**config.mk**
```make
export PLATFORM = ihp-sg13g2
export DESIGN_NAME = flank_detector_fsm
export DESIGN_NICKNAME = d
export VERILOG_FILES = /design/src/rtl/flank_detector_pkg.sv /design/src/rtl/sync_ff.sv /design/src/rtl/flank_detector_fsm.sv
export SDC_FILE = /design/constraint.sdc
export NUM_CORES = 1
export LEC_CHECK = 0
export ABC_AREA = 0
export BUFFER_PORTS_ARGS = -buffer_cell sg13g2_buf_4
export CAP_MARGIN = 20
export CORE_AREA = 20 20 83 86
export CTS_CLUSTER_DIAMETER = 150
export DETAILED_ROUTE_END_ITERATION = 12
export DIE_AREA = 0 0 103 106
export SLEW_MARGIN = 20
export SYNTH_ARGS = -nofsm -noshare
export SYNTH_HDL_FRONTEND = slang
export SYNTH_SLANG_ARGS = --single-unit
```
**constraint.sdc**
```tcl
create_clock -name clk -period 1.4 [get_ports clk]
set_input_delay 0.21 -clock clk [delete_from_list [all_inputs] [get_ports clk]]
set_output_delay 0.21 -clock clk [all_outputs]
set_load 0.02 [all_outputs]
```
**src/rtl/flank_detector_pkg.sv**
```systemverilog
// Shared types for the flank detector: FSM state encoding, edge selection and
// the Moore output decode.
package flank_detector_pkg;

  typedef enum logic [1:0] {
    ZERO = 2'b00,
    RISE = 2'b01,
    ONE  = 2'b10,
    FALL = 2'b11
  } state_t;

  typedef enum logic [1:0] {
    EDGE_RISE = 2'b00,
    EDGE_FALL = 2'b01,
    EDGE_BOTH = 2'b10
  } edge_mode_t;

  localparam int unsigned MaxSyncStages = 3;

  // Pulse when the FSM sits in a transition state selected by the edge mode.
  function automatic logic pulse_for(input state_t st, input edge_mode_t mode);
    logic pulse;
    pulse = 1'b0;
    case (mode)
      EDGE_RISE: pulse = (st == RISE);
      EDGE_FALL: pulse = (st == FALL);
      EDGE_BOTH: pulse = (st == RISE) || (st == FALL);
      default:   pulse = 1'b0;
    endcase
    return pulse;
  endfunction

endpackage

```
**src/rtl/sync_ff.sv**
```systemverilog
// N-stage level synchronizer with synchronous active-low clear; Stages == 0
// passes the input straight through.
module sync_ff #(
  parameter int unsigned Stages = 2
) (
  input  logic clk_i,
  input  logic rst_ni,
  input  logic d_i,
  output logic q_o
);

  if (Stages == 0) begin : g_bypass
    logic unused_clk_rst;
    assign unused_clk_rst = clk_i ^ rst_ni;
    assign q_o = d_i;
  end else begin : g_chain
    logic [Stages-1:0] sync_q;
    logic [Stages-1:0] sync_d;

    // Shift toward the MSB; the MSB is the fully synchronized level.
    always_comb begin
      sync_d = Stages'({sync_q, d_i});
    end

    always_ff @(posedge clk_i) begin
      if (!rst_ni) begin
        sync_q <= '0;
      end else begin
        sync_q <= sync_d;
      end
    end

    assign q_o = sync_q[Stages-1];
  end

endmodule

```
**src/rtl/flank_detector_fsm.sv**
```systemverilog
// Moore edge detector: synchronizes a level, tracks it in a four-state FSM and
// emits a registered one-cycle pulse for each selected transition.
module flank_detector_fsm
  import flank_detector_pkg::*;
#(
  parameter int unsigned SYNC_STAGES = 2,
  parameter edge_mode_t  EDGE_MODE   = EDGE_RISE
) (
  input  logic clk,
  input  logic rst,
  input  logic i_signal,
  output logic o_out
);

  logic   s;
  state_t state_q;
  state_t state_d;
  logic   out_q;
  logic   out_d;

  sync_ff #(
    .Stages(SYNC_STAGES)
  ) u_sync (
    .clk_i (clk),
    .rst_ni(rst),
    .d_i   (i_signal),
    .q_o   (s)
  );

  always_comb begin
    state_d = ZERO;
    case (state_q)
      ZERO:    state_d = s ? RISE : ZERO;
      RISE:    state_d = s ? ONE  : FALL;
      ONE:     state_d = s ? ONE  : FALL;
      FALL:    state_d = s ? RISE : ZERO;
      default: state_d = ZERO;
    endcase
  end

  // Output flop tracks the decode of the next state, so it always equals the
  // decode of the state register without any path from i_signal to o_out.
  always_comb begin
    out_d = pulse_for(state_d, EDGE_MODE);
  end

  always_ff @(posedge clk) begin
    if (!rst) begin
      state_q <= ZERO;
      out_q   <= 1'b0;
    end else begin
      state_q <= state_d;
      out_q   <= out_d;
    end
  end

  assign o_out = out_q;

endmodule

```
# Word-level counts from Yosys, hierarchy flattened
# Index checks and enable logic that the tools add are counted.
classes:
  eq_ne: 4
  muxes: 3
  n_reduce_logical: 3
ops:
  columns: ["operator", "count"]
  rows:
  - ["$eq 2x1->1 const B", 2]
  - ["$eq 2x2->1 const B", 2]
  - ["$pmux 2 s2", 1]
  - ["$reduce_or 2->1", 2]
  - ["$logic_not 2->1", 1]
  - ["$mux 1", 2]
totals:
  output_inout_bits: 1
  reg_bits: 5
  word_cells: 13
  input_bits: 3

# Logic depth before layout (Yosys ltp)
depth:
  depth_word: 4
  mapped_depth: 2
  mapped_depth_nobuf: 2

# Modules after synthesis
# A second synthesis with hierarchy kept.
hier_totals:
  hier_cells: 15
  hier_area_um2: 346.6
modules_own_cells:
  columns: ["module", "cells_each", "area_per_inst_um2", "instances"]
  rows:
  - ["flank_detector_fsm", 10, 223.2, 1]
  - ["sync_ff", 5, 123.4, 1]

# Worst setup path after synthesis
# OpenSTA, ideal clock, no wires.
synth_timing:
  path_kind: "register -> register"
  startpoint: "register state_q[0]"
  endpoint: "register state_q[0]"
  period_less_slack_ns: 0.599
  t_arrival_ns: 0.478
  setup_time_ns: 0.122
  required_time_ns: 1.278
  path_slack_ns: 0.801
  n_path_buf: 0
  stages_incl_launch_ff: 3
  cell_sequence: "dfrbpq_1 xor2_1 mux2_1"
synth_via:
  elab_chain_len: 3
  elab_cells_between_ends: 7
  cone_classes: "eq/ne (3); mux (1); reduce/logical (3)"
synth_rtl:
  columns: ["item", "line", "rtl"]
  rows:
  - ["from (decl)", "flank_detector_fsm.sv:16", "state_t state_q;"]
  - ["from (signal assigned)", "flank_detector_fsm.sv:52", "state_q <= state_d;"]
  - ["$eq 2x2->1 (tied with other cells)", "flank_detector_fsm.sv:32", "case (state_q)"]
  - ["$reduce_or 2->1 (no line)", null, null]
  - ["$pmux 2 s2 (*)", "flank_detector_fsm.sv:32", null]
# Mark *: on every way between the ends. The rest lies on a longest branch, timed or not.
# A chain may end at the register's enable or synchronous reset.

# Worst setup path after layout
# Ends and elaborated chain as after synthesis.

==> results by group <==
Run status
  – Status: finished clean

Worst setup path
  – Crit path arrival time: 0.67 ns
  – Slowest CP cell: mux2_1
  – Startpoint types: flop
  – Critical Path End: state_q[0]$_SDFF_PN0_
  – Crit path kind: reg -> reg
  – Register-to-Register Path Depth: 2
  – Slack of the worst reg-to-reg path: 0.76 ns
  – Crit path buf inv count: 0
  – Worst-path maximum fanout: 3
  – Worst Path Required: 1.43 ns
  – Worst-path cell chain: xor2_1 > mux2_1
  – Max incr delay on CP: 0.19 ns
  – Reg-to-Reg End: state_q[0]$_SDFF_PN0_
  – WP depth: 2
  – Worst Setup End Kind: flop
  – Worst r2r src: state_q[0]$_SDFF_PN0_
  – CP startpoint: state_q[0]$_SDFF_PN0_
  – Delay-heaviest family, CP: multiplexers

Logic synthesis
  – Ranking of synthesized cells by area: dfrbpq_1 (72%), and2_1 (11%), mux2_1 (5.3%), nor2b_1 (5.3%), xor2_1 (4.3%)
  – Post-Syn Instances: 14
  – Netlist cell types: 6
  – Syn. warnings: 1
  – Area leader, netlist: dfrbpq_1
  – Mapped Avg Cell Area: 24.2 sq um
  – Yosys reg bits: 5
  – Mapped cell area: 339 sq um
  – Top cell type's share of synthesized area: 72.2%
  – Seq/Total Area, Yosys: 72.2%

Placed design
  – PortBufs: 3
  – Post-DP Area: 412 sq um
  – Routability cong.: 0.488
  – Placed insts: 21

Clocking
  – CTS tree: done
  – Post-CTS Setup Bufs: 0
  – Cts hold-fix bufs: 0
  – H-tree Lvls: 1
  – Clock buffer count from CTS: 3
  – CTS sink cnt: 5
  – Root Buffer Master: buf_2
  – Post-CTS Resized: 0
  – Max Root-Sink Buffers: 2
  – Skew-Pair Late Insertion Delay: 0.14 ns
  – Clk slew on worst S/H paths: 0.04 ns

Global routing
  – Gr ovfl total: 0
  – Initial antenna violation count: 0
  – Gr usage total: 0.800%
  – Vias in the first global route: 109
  – First-pass GRT wire length: 684 um
  – Largest net degree at the start of global routing: 6

Floorplanning
  – Die Y: 106 um
  – Die Area: 10900 sq um
  – Die width: 103 um
  – Rows: 16
  – Starting density of the core: 8.99%
  – Total core area: 3770 sq um
  – I/O pin count: 4
  – Tap Count: 0

Finish
  – Final Util: 11.8%
  – Share of layout cells above drive strength 1: 24.0%
  – Post-route cell area: 445 sq um
  – N_diodes: 0
  – Non-filler instance count after layout: 25
  – Area delta synth->final: 31.0%
  – Filler Cell Count: 280
  – Nets: 29

Routing
  – Metal4 WL: 0 um
  – Metal2 Routed Length: 129 um
  – Final antenna-violating net count: 0
  – Routed vias: 100
  – Mean routed wirelength per cell: 15.9 um
  – DRT iter0 DRCs: 3
  – Wire length on Metal3: 268 um
  – Drt pass-1 iters: 2
  – Drc violations: 0
  – DRT Wirelength: 397 um
  – Post-DR vias/cell: 4.00

Power and ir drop
  – Worst vdd ir: 0.00533 V
  – Leakage: 210 nW
  – P per Cell Area: 796 nW/um^2
  – Overall Power: 0.000354 W

Timing
  – Worst slew pin tran: 0.142 ns
  – Final Skew: 0.00399 ns
  – Fin. max-slew vios: 0
  – Setup violators final: 0
  – Max Fclk: 1.57 GHz
  – Max-fanout violation count: 0
  – Setup TNS: 0 ns
  – RSZ-0062 raised after global routing: no
  – Min cycle time layout: 0.638 ns
  – Final period util: 45.6%
  – Final Hold Fails: 0
  – Slew headroom: 94.3%

Run
  – Max-Cap Viols: 0

Min path
  – Hold Crit Class: in -> reg
-- logic make-up (layout without fill, tap and decap cells) --
| logic type | count (synthesis) | after routing | share of synthesized area, % |
|---|---|---|---|
| other | 1 | 5 | 2.14 |
| flip-flops | 5 | 5 | 72.2 |
| buffers and inverters | 0 | 7 | 0 |
| AND/OR/NAND/NOR | 6 | 6 | 16.0 |
| XOR/XNOR | 1 | 1 | 4.28 |
| multiplexers | 1 | 1 | 5.35 |
-- area by class of cell --
type / instances / area [sq um] / area share, %
Multi-Input combinational cell: 8 / 87.1 / 19.6
Clock inverter: 1 / 5.44 / 1.22
Sequential cell: 5 / 245 / 55.1
Tie cell: 5 / 36.3 / 8.16
Timing Repair Buffer: 3 / 43.5 / 9.80
Clock buffer: 3 / 27.2 / 6.12
-- power by group --
| group | total, W | switching (W) | internal, W |
|---|---|---|---|
| registers | 0.000231 | 0.00000488 | 0.000227 |
| logic | 0.0000429 | 0.0000164 | 0.0000265 |
| clock network | 0.0000795 | 0.0000351 | 0.0000441 |
| total | 0.000354 | 0.0000565 | 0.000297 |
-- metal layers --
metal,track usage [%],up-vias,share of wire (%)
Metal2,1.06,36,32
Metal1,-,64,-
Metal4,0,0,0
Metal5,0,-,0
Metal3,1.97,0,68
-- worst min-delay path by stage --
stage / start / endpoint / cells past startpoint
floorplan: u_sync.g_chain.sync_q[0]$_SDFF_PN0_ / u_sync.g_chain.sync_q[1]$_SDFF_PN0_ / 1
global placement: u_sync.g_chain.sync_q[0]$_SDFF_PN0_ / u_sync.g_chain.sync_q[1]$_SDFF_PN0_ / 1
detailed placement: u_sync.g_chain.sync_q[0]$_SDFF_PN0_ / u_sync.g_chain.sync_q[1]$_SDFF_PN0_ / 1
CTS: i_signal / u_sync.g_chain.sync_q[0]$_SDFF_PN0_ / 2
global route: i_signal / u_sync.g_chain.sync_q[0]$_SDFF_PN0_ / 2
finish: i_signal / u_sync.g_chain.sync_q[0]$_SDFF_PN0_ / 2
-- stage by stage --
step | hold WS (ns) | worst slack, ns
after floorplan | 0.249 | 0.801
after global placement | 0.253 | 0.775
after detailed placement | 0.258 | 0.750
after CTS | 0.215 | 0.741
after global routing | 0.217 | 0.698
final | 0.221 | 0.762
-- flip-flops by register name (all words and copies together), names as in the netlist --
name	cells
o_out	1
state_q	2
u_sync.g_chain.sync_q	2
-- synthesized netlist by cell type (all sizes together) --
library cell	n
and2	4
dfrbpq	5
mux2	1
tiehi	1
xor2	1
nor2b	2
-- layout by cell type (no fill, tap or decap) --
cell	count
dfrbpq_1	5
tiehi	5
and2_1	4
buf_2	3
buf_4	3
nor2b_1	2
xor2_1	1
mux2_1	1
inv_1	1
(Power assumes the default switching activity.)
